[src/rtl/serial_parity_pkg.sv]
// Shared definitions for the parity-protected serial link:
// FSM state encoding and frame bit constants.
package serial_parity_pkg;

    typedef enum logic [1:0] {
        IDLE   = 2'd0,
        DATA   = 2'd1,
        PARITY = 2'd2,
        STOP   = 2'd3
    } state_t;

    localparam logic START_BIT = 1'b0;
    localparam logic STOP_BIT  = 1'b1;

endpackage

[src/rtl/parity_xnor_acc.sv]
// 1-bit registered XOR parity accumulator built from gate primitives.
// Ports: clk, rst (sync, active-high), clr, en, d -> acc, sum (= acc ^ d).
module parity_xnor_acc (
    input  logic clk,
    input  logic rst,
    input  logic clr,
    input  logic en,
    input  logic d,
    output logic acc,
    output logic sum
);

    logic r_acc;
    logic w_sum;

    xor u_xor (w_sum, r_acc, d);

    always_ff @(posedge clk) begin
        if (rst || clr) begin
            r_acc <= 1'b0;
        end else if (en) begin
            r_acc <= w_sum;
        end
    end

    assign acc = r_acc;
    assign sum = w_sum;

endmodule

[src/rtl/serial_parity_rx.sv]
// Serial frame receiver: start, DATA_W data bits LSB first, parity, stop.
// Ports: clk, rst, bit_en, rx -> data_out, data_valid, parity_err,
//        frame_err, busy.
module serial_parity_rx
    import serial_parity_pkg::*;
#(
    parameter int DATA_W     = 8,
    parameter bit PARITY_ODD = 1'b0
) (
    input  logic              clk,
    input  logic              rst,
    input  logic              bit_en,
    input  logic              rx,
    output logic [DATA_W-1:0] data_out,
    output logic              data_valid,
    output logic              parity_err,
    output logic              frame_err,
    output logic              busy
);

    localparam int CW = $clog2(DATA_W + 1);

    state_t            r_state;
    logic [CW-1:0]     r_cnt;
    logic [DATA_W-1:0] r_sreg;
    logic              r_perr;
    logic [DATA_W-1:0] r_data;
    logic              r_valid;
    logic              r_perr_o;
    logic              r_ferr;
    logic              r_busy;

    logic [DATA_W-1:0] w_sreg_nxt;
    logic              w_clr;
    logic              w_acc_en;
    logic              w_acc;
    logic              w_sum;
    logic              w_exp_n;
    logic              w_perr;
    logic              w_last;

    assign w_clr    = bit_en && (r_state == IDLE) && (rx == START_BIT);
    assign w_acc_en = bit_en && (r_state == DATA);
    assign w_last   = (r_cnt == CW'(DATA_W - 1));

    parity_xnor_acc u_acc (
        .clk (clk),
        .rst (rst),
        .clr (w_clr),
        .en  (w_acc_en),
        .d   (rx),
        .acc (w_acc),
        .sum (w_sum)
    );

    // xnor(sum, ~odd) == sum ^ odd: high when parity disagrees
    assign w_exp_n = ~PARITY_ODD;
    xnor u_chk (w_perr, w_sum, w_exp_n);

    // Place the current data bit at position r_cnt
    always_comb begin
        w_sreg_nxt = r_sreg;
        for (int i = 0; i < DATA_W; i++) begin
            if (CW'(i) == r_cnt) begin
                w_sreg_nxt[i] = rx;
            end
        end
    end

    always_ff @(posedge clk) begin
        if (rst) begin
            r_state  <= IDLE;
            r_cnt    <= '0;
            r_sreg   <= '0;
            r_perr   <= 1'b0;
            r_data   <= '0;
            r_valid  <= 1'b0;
            r_perr_o <= 1'b0;
            r_ferr   <= 1'b0;
            r_busy   <= 1'b0;
        end else begin
            r_valid <= 1'b0;
            if (bit_en) begin
                unique case (r_state)
                    IDLE: begin
                        if (rx == START_BIT) begin
                            r_state <= DATA;
                            r_cnt   <= '0;
                            r_busy  <= 1'b1;
                        end
                    end
                    DATA: begin
                        r_sreg <= w_sreg_nxt;
                        r_cnt  <= r_cnt + 1'b1;
                        if (w_last) begin
                            r_state <= PARITY;
                        end
                    end
                    PARITY: begin
                        r_perr  <= w_perr;
                        r_state <= STOP;
                    end
                    STOP: begin
                        r_data   <= r_sreg;
                        r_perr_o <= r_perr;
                        r_ferr   <= (rx != STOP_BIT);
                        r_valid  <= 1'b1;
                        r_busy   <= 1'b0;
                        r_state  <= IDLE;
                    end
                    default: r_state <= IDLE;
                endcase
            end
        end
    end

    assign data_out   = r_data;
    assign data_valid = r_valid;
    assign parity_err = r_perr_o;
    assign frame_err  = r_ferr;
    assign busy       = r_busy;

    logic w_unused;
    assign w_unused = w_acc;

endmodule

[config.mk]
export PLATFORM = ihp-sg13g2
export DESIGN_NAME = serial_parity_rx
export DESIGN_NICKNAME = d
export VERILOG_FILES = /design/src/rtl/serial_parity_pkg.sv /design/src/rtl/parity_xnor_acc.sv /design/src/rtl/serial_parity_rx.sv
export SDC_FILE = /design/constraint.sdc
export NUM_CORES = 1
export LEC_CHECK = 0
export BUFFER_PORTS_ARGS = -buffer_cell sg13g2_buf_1
export CAP_MARGIN = 20
export CORE_UTILIZATION = 55
export DETAILED_ROUTE_END_ITERATION = 7
export PLACE_DENSITY_LB_ADDON = 0.12
export SYNTH_ARGS = -nofsm -noshare
export SYNTH_HDL_FRONTEND = slang
export SYNTH_SLANG_ARGS = --single-unit
[constraint.sdc]
create_clock -name clk -period 1 [get_ports clk]
set_input_delay 0.05 -clock clk [delete_from_list [all_inputs] [get_ports clk]]
set_output_delay 0.05 -clock clk [all_outputs]
set_load 0.02 [all_outputs]
==> results.md, run 1 <==
* Run status: finished clean
* Crit Path Class: register to register
* RSZ-0062 raised after global routing: false
* Hold Crit Class: input port to register
* Leakage at 112 nW
* WHS Endpoint: r_perr$_SDFFE_PP0P_
* Gr ovfl total at 0
* Kind of cell adding the most delay to the critical path: simple AND/OR/NAND/NOR gates
* CP Buf/Inv Count at 1
* Top-level I/O count at 16
* CP Launch Type: register
* Sequential area share after synthesis at 0.515
* Largest net degree at the start of global routing at 9
* Worst path arrival time at 1.03 ns
* Cell breakdown of the critical path: nand3b_1, buf_2, nor4_2, mux2_1
* Pwr Density at 640 nW/um^2
* Place WS at 0.0883 ns
* Dominant cell type by area after synthesis: dfrbpq_1
* Max stage delay on crit path at 0.21 ns
* CTS tree: built
* Synth warn at 1
* Flop2flop setup slack at 0.07 ns
* Vias post-DR at 1131
* GP Congestion at 0.453
* Final Skew at 0.0109 ns
* Root buffer cell: buf_2
* HPWL Detailed at 3070 um
* Synth-to-layout area growth at 15.6%
* Clk sinks at 28
* Residual DRC count at 0
* Min-delay src: rst
* Max-fanout violation count at 0
* Fin crit share at 0.933
* Rows at 18
* Yosys top cell area share at 0.515
* Yosys cell types at 28
* Clk buf depth at 2
* Slowest cell on the critical path: dfrbpq_1
* Setup Viol. Count Final at 0
* Diodes inserted at 0
* Die Wd at 105 um
* Antenna viol nets, final at 0
* Worst hold path depth at 2
* Cts bufs inserted at 5
* Starting DRT DRC Count at 57
* Share of layout cells above drive strength 1 at 0.100
* Height of the die at 105 um
* First-pass GRT wire length at 6520 um
* Post-CTS Hold Fix Bufs at 0
* Fmax at 1070 MHz
* Initial antenna violation count at 0
* Worst Path Max Fanout at 8
* Setup TNS at 0 ns
* Worst-Skew Late Latency at 0.21 ns
* Post-CTS Setup Bufs at 0
* Avg WL per Cell at 18.3 um
* Peak supply drop at 3.52 mV
* H-tree levels at 2
* Worst R2R End: r_sreg[0]$_SDFFE_PP0P_
* Post-Synthesis Cells at 153
* CP Capture Type: register
* Final wirelength at 3850 um
* Port bufs at 15
* Number of global-route vias before repair at 1174
* R2r worst-path depth at 4
* Worst EP required at 1.10 ns
* Max cap viols at 0
* Final-report hold violation count at 0
* Via density at 5.39
* Mean Syn Cell Area at 17.4 um^2
* Yosys reg bits at 28
* Die area at 10900 um^2
* Fin crit period at 0.933 ns
* Core box area at 4700 um^2
* Initial cell density of the core at 0.566
* GRT Total Usage at 0.0539
* Mapped cell area at 2660 um^2
* Tapcells at 0
* Clock-pin slew on the worst setup and hold paths at 0.08 ns
* Slew margin rel. at 0.933
* Area contributors post-synth: dfrbpq_1 (52%), a21oi_1 (5.8%), nand2_1 (5.7%), mux2_1 (5.5%), nor2b_1 (5.5%)
* Worst r2r src: r_state[1]$_SDFFE_PP0P_
* Fin nets at 216
* Pre-Repair DR Iteration Count at 4
* Worst-Margin Slew at 0.167 ns
* Setup WS post-layout at 0.0673 ns
* Max-slew violations at 0
[what timing repair did]
action | in CTS | in global routing
endpoints found under the setup margin | 0 | 3
endpoints found under the hold margin | 0 | 0
gates resized for setup | 0 | 2
[worst max-delay path by stage]
stage                             from                      to  slack, ns  cells past startpoint
2_1_floorplan  r_state[0]$_SDFFE_PP0P_  r_sreg[0]$_SDFFE_PP0P_       0.15                      4
5_1_grt        r_state[1]$_SDFFE_PP0P_  r_sreg[0]$_SDFFE_PP0P_       0.01                      4
4_1_cts        r_state[1]$_SDFFE_PP0P_  r_sreg[0]$_SDFFE_PP0P_       0.06                      4
6_report       r_state[1]$_SDFFE_PP0P_  r_sreg[0]$_SDFFE_PP0P_       0.07                      4
3_3_place_gp     r_cnt[0]$_SDFFE_PP0P_  r_sreg[3]$_SDFFE_PP0P_       0.12                      3
3_5_place_dp   r_state[1]$_SDFFE_PP0P_  r_sreg[0]$_SDFFE_PP0P_       0.09                      4
[layer usage]
metal / GRT usage / routed length (um) / vias up
Metal5: 0 / 0 / -
Metal4: 0.00181 / 107 / 0
Metal3: 0.0798 / 1650 / 24
Metal2: 0.143 / 2090 / 482
Metal1: - / - / 625
[cells by family after synthesis]
logic type / Yosys count / share of synthesized area
AND/OR/NAND/NOR: 77 / 0.286
multiplexers: 8 / 0.0545
buffers and inverters: 12 / 0.0443
other: 1 / 0.00273
AO/OA/AOI/OAI: 26 / 0.0913
flip-flops: 28 / 0.515
XOR/XNOR: 1 / 0.00545
[where the power goes]
group / switching, mW / internal, mW
Sequential: 0.00824 / 1.52
Combinational: 0.0772 / 0.0483
Clock: 0.215 / 0.101
Total: 0.300 / 1.67
[worst reg2reg max path: stages, from the launching register on]
cell      delay, ns
dfrbpq_1       0.21
nand3b_1       0.12
buf_2          0.16
nor4_2         0.15
mux2_1         0.18
[per-stage QoR]
| step | instance area, um^2 | instances | power (mW) | hold WS, ns | utilization |
|---|---|---|---|---|---|
| floorplan | 2860 | 180 | 1.65 | 0.197 | - |
| global placement | 3030 | 205 | 1.68 | 0.280 | 0.644 |
| detailed placement | 3030 | 205 | 1.68 | 0.284 | 0.644 |
| CTS | 3070 | 210 | 1.98 | 0.0747 | 0.654 |
| global route | 3080 | 210 | 2.04 | 0.0776 | 0.654 |
| finish | 3080 | 210 | 1.97 | 0.0863 | 0.654 |
[area by class of cell]
type | count | area, um^2
clock buffers | 5 | 45.4
fillers | 243 | 1630
inverters | 2 | 10.9
multi-input cells | 112 | 1160
flip-flops and latches | 28 | 1370
tie cells | 28 | 203
repair buffers | 35 | 281
[synth_stat cells]
| master | n |
|---|---|
| dfrbpq_1 | 28 |
| nand2_1 | 21 |
| a21oi_1 | 17 |
| nor2b_1 | 16 |
| nand2b_1 | 10 |
| mux2_1 | 8 |
| o21ai_1 | 7 |
| buf_2 | 6 |
| nand3_1 | 6 |
| nor4_2 | 4 |
| nor2_1 | 3 |
| nor3_2 | 3 |
| or2_1 | 3 |
| a21o_1 | 2 |
| and3_1 | 2 |
| buf_1 | 2 |
| inv_1 | 2 |
| nor3_1 | 2 |
| or4_1 | 2 |
| buf_4 | 1 |
| buf_8 | 1 |
| nand2b_2 | 1 |
| nand3b_1 | 1 |
| nand4_1 | 1 |
| nor2_2 | 1 |
| or3_1 | 1 |
| tiehi | 1 |
| xnor2_1 | 1 |
[cell usage in the layout, fill, tap and decap left out]
| cell | n |
|---|---|
| buf_2 | 11 |
| nor2_2 | 1 |
| a21oi_1 | 17 |
| inv_1 | 2 |
| nor3_2 | 3 |
| nand4_1 | 1 |
| nand2b_2 | 1 |
| nor2b_1 | 16 |
| and3_1 | 2 |
| nand3_1 | 6 |
| nor3_1 | 2 |
| buf_8 | 1 |
| dfrbpq_1 | 28 |
| xnor2_1 | 1 |
| nand2_1 | 21 |
| nand3b_1 | 1 |
| nor2_1 | 3 |
| or2_1 | 3 |
| a21o_1 | 2 |
| or4_1 | 2 |
| o21ai_1 | 7 |
| or3_1 | 1 |
| nor4_2 | 4 |
| mux2_1 | 8 |
| nand2b_1 | 10 |
| tiehi | 28 |
| buf_1 | 28 |
[registers in the layout (all words and copies together) (netlist names)]
signal      count
parity_err      1
data_valid      1
data_out        8
u_acc.acc       1
r_state         2
busy            1
r_sreg          8
r_cnt           4
r_perr          1
frame_err       1
(Power assumes the default switching activity.)
==> run 2, diff against run 1 <==
--- a/config.mk
+++ b/config.mk
@@ -10,6 +10,7 @@
 export CORE_UTILIZATION = 55
 export DETAILED_ROUTE_END_ITERATION = 7
 export PLACE_DENSITY_LB_ADDON = 0.12
+export REMOVE_ABC_BUFFERS = 1
 export SYNTH_ARGS = -nofsm -noshare
 export SYNTH_HDL_FRONTEND = slang
 export SYNTH_SLANG_ARGS = --single-unit
==> run 2 against run 1 <==
- register-to-register slack improved by 0.03 ns
- highest routed layer unchanged
- critical path type unchanged
- wire length fell by 0.16%
- design area fell by 0.59%
- power barely moved
- via count rose by 0.53%
- largest power group unchanged
==> results.md, run 2 (synthesis gave the netlist of run 1 again) <==
* Run status: finished clean (unchanged)
* Commonest non-fill, non-tap cell in the layout: buf_1
* RSZ-0062 raised after global routing: false (unchanged)
* Worst R2R End: r_cnt[1]$_SDFFE_PP0P_ (was r_sreg[0]$_SDFFE_PP0P_)
* Antenna viol nets, final at 0 (unchanged)
* Clk buf depth at 2 (unchanged)
* Placed cells at 204 (was 205)
* Height of the die at 105 um (unchanged)
* Leakage at 112 nW (about the same)
* Most frequent cells in the layout: buf_1 (30), dfrbpq_1 (28), tiehi (28) (was dfrbpq_1 (28), tiehi (28), buf_1 (28))
* Root buffer cell: buf_2 (unchanged)
* Hold WS at 0.174 ns (was 0.0863 ns)
* Diodes inserted at 0 (unchanged)
* Peak supply drop at 4.31 mV (was 3.52 mV)
* Post-CTS Setup Bufs at 0 (unchanged)
* Worst hold path depth at 4 (was 2)
* Sw power at 0.303 mW (was 0.300 mW)
* Worst Path Max Fanout at 8 (unchanged)
* Flop2flop setup slack at 0.1 ns (was 0.07 ns)
* Clock share of power at 0.162 (was 0.160)
* R2r worst-path depth at 5 (was 4)
* Initial cell density of the core at 0.566 (unchanged)
* Pwr Density at 643 nW/um^2 (was 640 nW/um^2)
* Max-slew violations at 0 (unchanged)
* Place WS at 0.0723 ns (was 0.0883 ns)
* Port bufs at 15 (unchanged)
* Synth-to-layout area growth at 14.9% (was 15.6%)
* Die Wd at 105 um (unchanged)
* Via density at 5.44 (was 5.39)
* Setup TNS at 0 ns (unchanged)
* Die area at 10900 um^2 (unchanged)
* Worst-Margin Slew at 0.179 ns (was 0.167 ns)
* Slew margin rel. at 0.929 (was 0.933)
* H-tree levels at 2 (unchanged)
* Final Skew at 0.00775 ns (was 0.0109 ns)
* Share of layout cells above drive strength 1 at 0.0909 (was 0.100)
* Final wirelength at 3840 um (was 3850 um)
* CP startpoint: r_state[0]$_SDFFE_PP0P_ (was r_state[1]$_SDFFE_PP0P_)
* Tapcells at 0 (unchanged)
* Net Sw Frac at 0.154 (was 0.152)
* Gr ovfl total at 0 (unchanged)
* Worst r2r src: r_state[0]$_SDFFE_PP0P_ (was r_state[1]$_SDFFE_PP0P_)
* Starting DRT DRC Count at 71 (was 57)
* Max cap viols at 0 (unchanged)
* Core box area at 4700 um^2 (unchanged)
* Max-fanout violation count at 0 (unchanged)
* HPWL Detailed at 3000 um (was 3070 um)
* CTS tree: built (unchanged)
* Worst path arrival time at 1.00 ns (was 1.03 ns)
* CP Capture Type: register (unchanged)
* Sequential share of power at 0.776 (about the same)
* Avg WL per Cell at 18.4 um (was 18.3 um)
* Post-route insts no fill at 209 (was 210)
* Final-report hold violation count at 0 (unchanged)
* Residual DRC count at 0 (unchanged)
* Top-level I/O count at 16 (unchanged)
* GP Congestion at 0.451 (was 0.453)
* Vias post-DR at 1137 (was 1131)
* CP Capture Point: r_cnt[1]$_SDFFE_PP0P_ (was r_sreg[0]$_SDFFE_PP0P_)
* Rows at 18 (unchanged)
* Number of global-route vias before repair at 1096 (was 1174)
* Cts bufs inserted at 5 (unchanged)
* Setup Viol. Count Final at 0 (unchanged)
* GRT Total Usage at 0.0539 (unchanged)
* Fin crit share at 0.900 (was 0.933)
* Initial antenna violation count at 0 (unchanged)
* Pre-Repair DR Iteration Count at 4 (unchanged)
* Largest net degree at the start of global routing at 9 (unchanged)
* CP Launch Type: register (unchanged)
* Clock-pin slew on the worst setup and hold paths at 0.08 ns (about the same)
* Fin crit period at 0.900 ns (was 0.933 ns)
* Clk sinks at 28 (unchanged)
* Crit Path Class: register to register (unchanged)
* Comb power frac at 0.063 (was 0.064)
* Hold Crit Class: input port to register (unchanged)
* First-pass GRT wire length at 6460 um (was 6520 um)
* Setup WS post-layout at 0.0999 ns (was 0.0673 ns)
* Fin nets at 215 (was 216)
* Worst-Skew Late Latency at 0.20 ns (was 0.21 ns)
* Worst EP required at 1.10 ns (about the same)
* Fmax at 1110 MHz (was 1070 MHz)
* Internal at 1.66 mW (was 1.67 mW)
run 2: critical path, cell delays in order, from the launching register on:
cell and delay (ns):
dfrbpq_1 0.20, buf_1 0.12, buf_2 0.15, buf_1 0.10, nor2b_1 0.10, a21o_1 0.11
run 2: how the worst min path moves through the flow:
stage	from	end	slack [ns]
floorplan	rst	data_out[0]$_SDFFE_PP0P_	0.10
global placement	r_sreg[5]$_SDFFE_PP0P_	data_out[5]$_SDFFE_PP0P_	0.28
detailed placement	r_sreg[5]$_SDFFE_PP0P_	data_out[5]$_SDFFE_PP0P_	0.28
CTS	rx	r_cnt[1]$_SDFFE_PP0P_	0.16
global route	rx	r_cnt[1]$_SDFFE_PP0P_	0.15
finish	rx	r_cnt[1]$_SDFFE_PP0P_	0.17
run 2: timing repair:
item / 4_1_cts / 5_1_grt
setup endpoints to repair: 0 / 10
gates resized for setup: 0 / 3
hold endpoints to repair: 0 / 0
hold buffers: 0 / 0
run 2: final cells by class:
cell class / instances / area, um^2
Fill cell: 244 / 1640
Sequential cell: 28 / 1370
Multi-Input combinational cell: 112 / 1170
Timing Repair Buffer: 34 / 259
Tie cell: 28 / 203
Clock buffer: 5 / 45.4
Inverter: 2 / 10.9
run 2: through the flow:
stage	power, mW	cell area, um^2	util
2_1_floorplan	1.63	2750	-
3_5_place_dp	1.68	3010	0.639
5_1_grt	2.04	3060	0.650
3_3_place_gp	1.68	3010	0.639
4_1_cts	1.98	3050	0.649
6_report	1.97	3060	0.650
run 2: layer usage:
| metal | vias to the layer above | GRT usage | wire, um |
|---|---|---|---|
| Metal3 | 17 | 0.0751 | 1560 |
| Metal2 | 496 | 0.151 | 2230 |
| Metal5 | - | 0 | 0 |
| Metal4 | 0 | 0 | 46 |
| Metal1 | 624 | - | - |
run 2: power groups by stage:
stage | Sequential, mW | Combinational (mW) | Clock (mW)
2_1_floorplan | 1.57 | 0.0631 | 0
5_1_grt | 1.52 | 0.138 | 0.379
3_3_place_gp | 1.56 | 0.116 | 0
6_report | 1.53 | 0.124 | 0.318
4_1_cts | 1.52 | 0.121 | 0.336
3_5_place_dp | 1.56 | 0.121 | 0
==> run 3, diff against run 2 <==
--- a/config.mk
+++ b/config.mk
@@ -10,7 +10,9 @@
 export CORE_UTILIZATION = 55
 export DETAILED_ROUTE_END_ITERATION = 7
 export PLACE_DENSITY_LB_ADDON = 0.12
+export RECOVER_POWER = 100
 export REMOVE_ABC_BUFFERS = 1
 export SYNTH_ARGS = -nofsm -noshare
 export SYNTH_HDL_FRONTEND = slang
+export SYNTH_HIERARCHICAL = 1
 export SYNTH_SLANG_ARGS = --single-unit
==> run 3 against run 2 <==
- core utilization increased by 3.6 points
- sequential power barely moved
- global-route usage barely moved
- power fell by 0.93%
- maximum frequency down 1.3%
- clock skew about the same
- die area decreased by 1.7%
- first-iteration DRC count fell by 27%
- via count decreased by 2.6%
- clock power decreased by 4%
- largest cell class unchanged
==> results.md, run 3 <==
* First-pass GRT wire length at 6420 um (was 6460 um)
* Slowest cell on the critical path: dfrbpq_1 (unchanged)
* Setup Viol. Count Final at 0 (unchanged)
* Core box area at 4380 um^2 (was 4700 um^2)
* CP Capture Type: register (unchanged)
* Peak supply drop at 5.16 mV (was 4.31 mV)
* Pwr Density at 648 nW/um^2 (was 643 nW/um^2)
* Starting DRT DRC Count at 52 (was 71)
* Mapped cell area at 2590 um^2 (was 2660 um^2)
* HPWL Detailed at 3020 um (was 3000 um)
* Dpl cell area at 2980 um^2 (was 3010 um^2)
* Largest net degree at the start of global routing at 9 (unchanged)
* Most frequent cells in the layout: buf_1 (32), dfrbpq_1 (28), tiehi (28) (was buf_1 (30), dfrbpq_1 (28), tiehi (28))
* Top-level I/O count at 16 (unchanged)
* Final-report hold violation count at 0 (unchanged)
* Diodes inserted at 0 (unchanged)
* Leakage at 94.9 nW (was 112 nW)
* Initial antenna violation count at 0 (unchanged)
* Area contributors post-synth: dfrbpq_1 (53%), nand2_1 (6.2%), a21oi_1 (5.6%), mux2_1 (5.6%), nor2b_1 (5.6%) (was dfrbpq_1 (52%), a21oi_1 (5.8%), nand2_1 (5.7%), mux2_1 (5.5%), nor2b_1 (5.5%))
* Post-CTS Hold Fix Bufs at 0 (unchanged)
* Max stage delay on crit path at 0.24 ns (was 0.20 ns)
* Port bufs at 15 (unchanged)
* Fin crit share at 0.912 (was 0.900)
* Fin nets at 219 (was 215)
* Initial cell density of the core at 0.592 (was 0.566)
* Wire length on Metal2 at 2180 um (was 2230 um)
* CTS tree: built (unchanged)
* Metal4 wire len at 45 um (was 46 um)
* Max cap viols at 0 (unchanged)
* Height of the die at 104 um (was 105 um)
* Die area at 10800 um^2 (was 10900 um^2)
* Sequential share of power at 0.783 (was 0.776)
* Worst-Margin Slew at 0.276 ns (was 0.179 ns)
* GP Congestion at 0.459 (was 0.451)
* Worst-Skew Late Latency at 0.20 ns (about the same)
* Final Cell Area at 3010 um^2 (was 3060 um^2)
* Rows at 17 (was 18)
* Run status: finished clean (unchanged)
* Top sig layer: Metal4 (unchanged)
* Setup TNS at 0 ns (unchanged)
* Cts bufs inserted at 5 (unchanged)
* Tapcells at 0 (unchanged)
* Fmax at 1100 MHz (was 1110 MHz)
* Die Wd at 104 um (was 105 um)
* Slew margin rel. at 0.890 (was 0.929)
* Most common cell in the synthesized netlist: dfrbpq_1 (unchanged)
* CP Launch Type: register (unchanged)
* Metal3 wire length at 1510 um (was 1560 um)
* Placed cells at 207 (was 204)
* Yosys cell types at 26 (was 28)
* Synth warn at 4 (was 1)
* Gr ovfl total at 0 (unchanged)
* Pre-Repair DR Iteration Count at 4 (unchanged)
* Antenna viol nets, final at 0 (unchanged)
* Worst Path Max Fanout at 6 (was 8)
* Clk buf depth at 2 (unchanged)
* Internal at 1.66 mW (about the same)
* Sequential area share after synthesis at 0.529 (was 0.515)
* Post-route insts no fill at 213 (was 209)
* Max-fanout violation count at 0 (unchanged)
* Vias post-DR at 1108 (was 1137)
* Clock-pin slew on the worst setup and hold paths at 0.08 ns (about the same)
* Avg WL per Cell at 17.5 um (was 18.4 um)
* GRT Total Usage at 0.0540 (was 0.0539)
* Via density at 5.20 (was 5.44)
* Number of global-route vias before repair at 1113 (was 1096)
* Max-slew violations at 0 (unchanged)
* RSZ-0062 raised after global routing: false (unchanged)
* Mean Syn Cell Area at 17.0 um^2 (was 17.4 um^2)
* H-tree levels at 2 (unchanged)
* Sw power at 0.286 mW (was 0.303 mW)
* Net Sw Frac at 0.147 (was 0.154)
* Yosys top cell area share at 0.529 (was 0.515)
* Worst EP required at 1.10 ns (about the same)
* Commonest non-fill, non-tap cell in the layout: buf_1 (unchanged)
* Post-Synthesis Cells at 153 (unchanged)
* Synth top cells by count: dfrbpq_1 (28), nand2_1 (22), a21oi_1 (16), nor2b_1 (16) (was dfrbpq_1 (28), nand2_1 (21), a21oi_1 (17))
* Main flop type after synthesis: dfrbpq_1 (unchanged)
* Crit Path Class: register to register (unchanged)
* Cell breakdown of the critical path: nand2b_1, nor4_1, mux2_1 (was buf_1, buf_2, buf_1, nor2b_1, a21o_1)
* Final Skew at 0.00769 ns (was 0.00775 ns)
* Setup WS post-layout at 0.0884 ns (was 0.0999 ns)
* Dominant cell type by area after synthesis: dfrbpq_1 (unchanged)
* Hold Crit Class: input port to register (unchanged)
* Root buffer cell: buf_2 (unchanged)
* Share of layout cells above drive strength 1 at 0.0516 (was 0.0909)
* Final wirelength at 3730 um (was 3840 um)
* Yosys reg bits at 28 (unchanged)
* Place WS at 0.104 ns (was 0.0723 ns)
* Comb power frac at 0.060 (was 0.063)
* Residual DRC count at 0 (unchanged)
* Fin crit period at 0.912 ns (was 0.900 ns)
* Clock share of power at 0.157 (was 0.162)
* Synth-to-layout area growth at 15.9% (was 14.9%)
* Clk sinks at 28 (unchanged)
* Worst path arrival time at 1.01 ns (was 1.00 ns)
==> run 3: cell count changes after synthesis, moves of 2 or more <==
cell	delta
buf_2	-2
xor2_1	+2
nor2_1	+2
inv_1	+2
nand2b_1	-2
nor3_1	+3
nor4_2	-2
==> run 3: through the flow <==
stage / total power, mW / utilization / hold slack (ns)
after detailed placement: 1.67 / 0.681 / 0.273
after global placement: 1.67 / 0.681 / 0.259
final: 1.95 / 0.686 / 0.0546
after floorplan: 1.62 / - / 0.103
after CTS: 1.96 / 0.692 / 0.0426
after global routing: 2.03 / 0.686 / 0.0356
==> run 3: metal layers <==
| metal | GRT usage | vias up |
|---|---|---|
| Metal5 | 0 | - |
| Metal3 | 0.0754 | 8 |
| Metal4 | 0 | 0 |
| Metal2 | 0.151 | 473 |
| Metal1 | - | 627 |
==> run 3: final timing paths <==
check,startpoint,end,slack (ns),cells past startpoint
setup / recovery,r_cnt[2]$_SDFFE_PP0P_,r_sreg[4]$_SDFFE_PP0P_,0.09,3
hold / removal,rst,r_cnt[0]$_SDFFE_PP0P_,0.05,2
setup reg to reg,r_cnt[2]$_SDFFE_PP0P_,r_sreg[4]$_SDFFE_PP0P_,0.09,3
hold reg to reg,r_sreg[2]$_SDFFE_PP0P_,data_out[2]$_SDFFE_PP0P_,0.30,2
==> run 3: worst max-delay path: cells and delay by family, from the launching register on <==
| family | cells | cell delay (ns) |
|---|---|---|
| simple gates | 2 | 0.37 |
| flops | 1 | 0.24 |
| mux | 1 | 0.20 |
==> run 3: final cells by class <==
| type | instances | area [um^2] |
|---|---|---|
| inverters | 4 | 21.8 |
| fillers | 226 | 1370 |
| clock buffers | 5 | 45.4 |
| tie cells | 28 | 203 |
| multi-input cells | 111 | 1080 |
| flip-flops and latches | 28 | 1370 |
| repair buffers | 37 | 283 |
==> run 3: timing repair <==
item	in CTS	in global routing
setup buffers	0	1
resized for setup	0	1
setup endpoints to repair	0	7
==> run 3: cells by family after synthesis <==
logic type / Yosys count / synth area share
compound gates: 24 / 0.0867
xor+xnor: 2 / 0.0112
buf+inv: 12 / 0.0364
flops: 28 / 0.529
mux: 8 / 0.0559
other cells: 2 / 0.00559
simple gates: 77 / 0.276
==> run 3: power by group through the flow <==
stage	logic [mW]	registers, mW	clock network, mW
after floorplan	0.0582	1.57	0
after global placement	0.113	1.56	0
after detailed placement	0.115	1.56	0
after CTS	0.116	1.52	0.321
after global routing	0.133	1.52	0.373
final	0.117	1.53	0.305
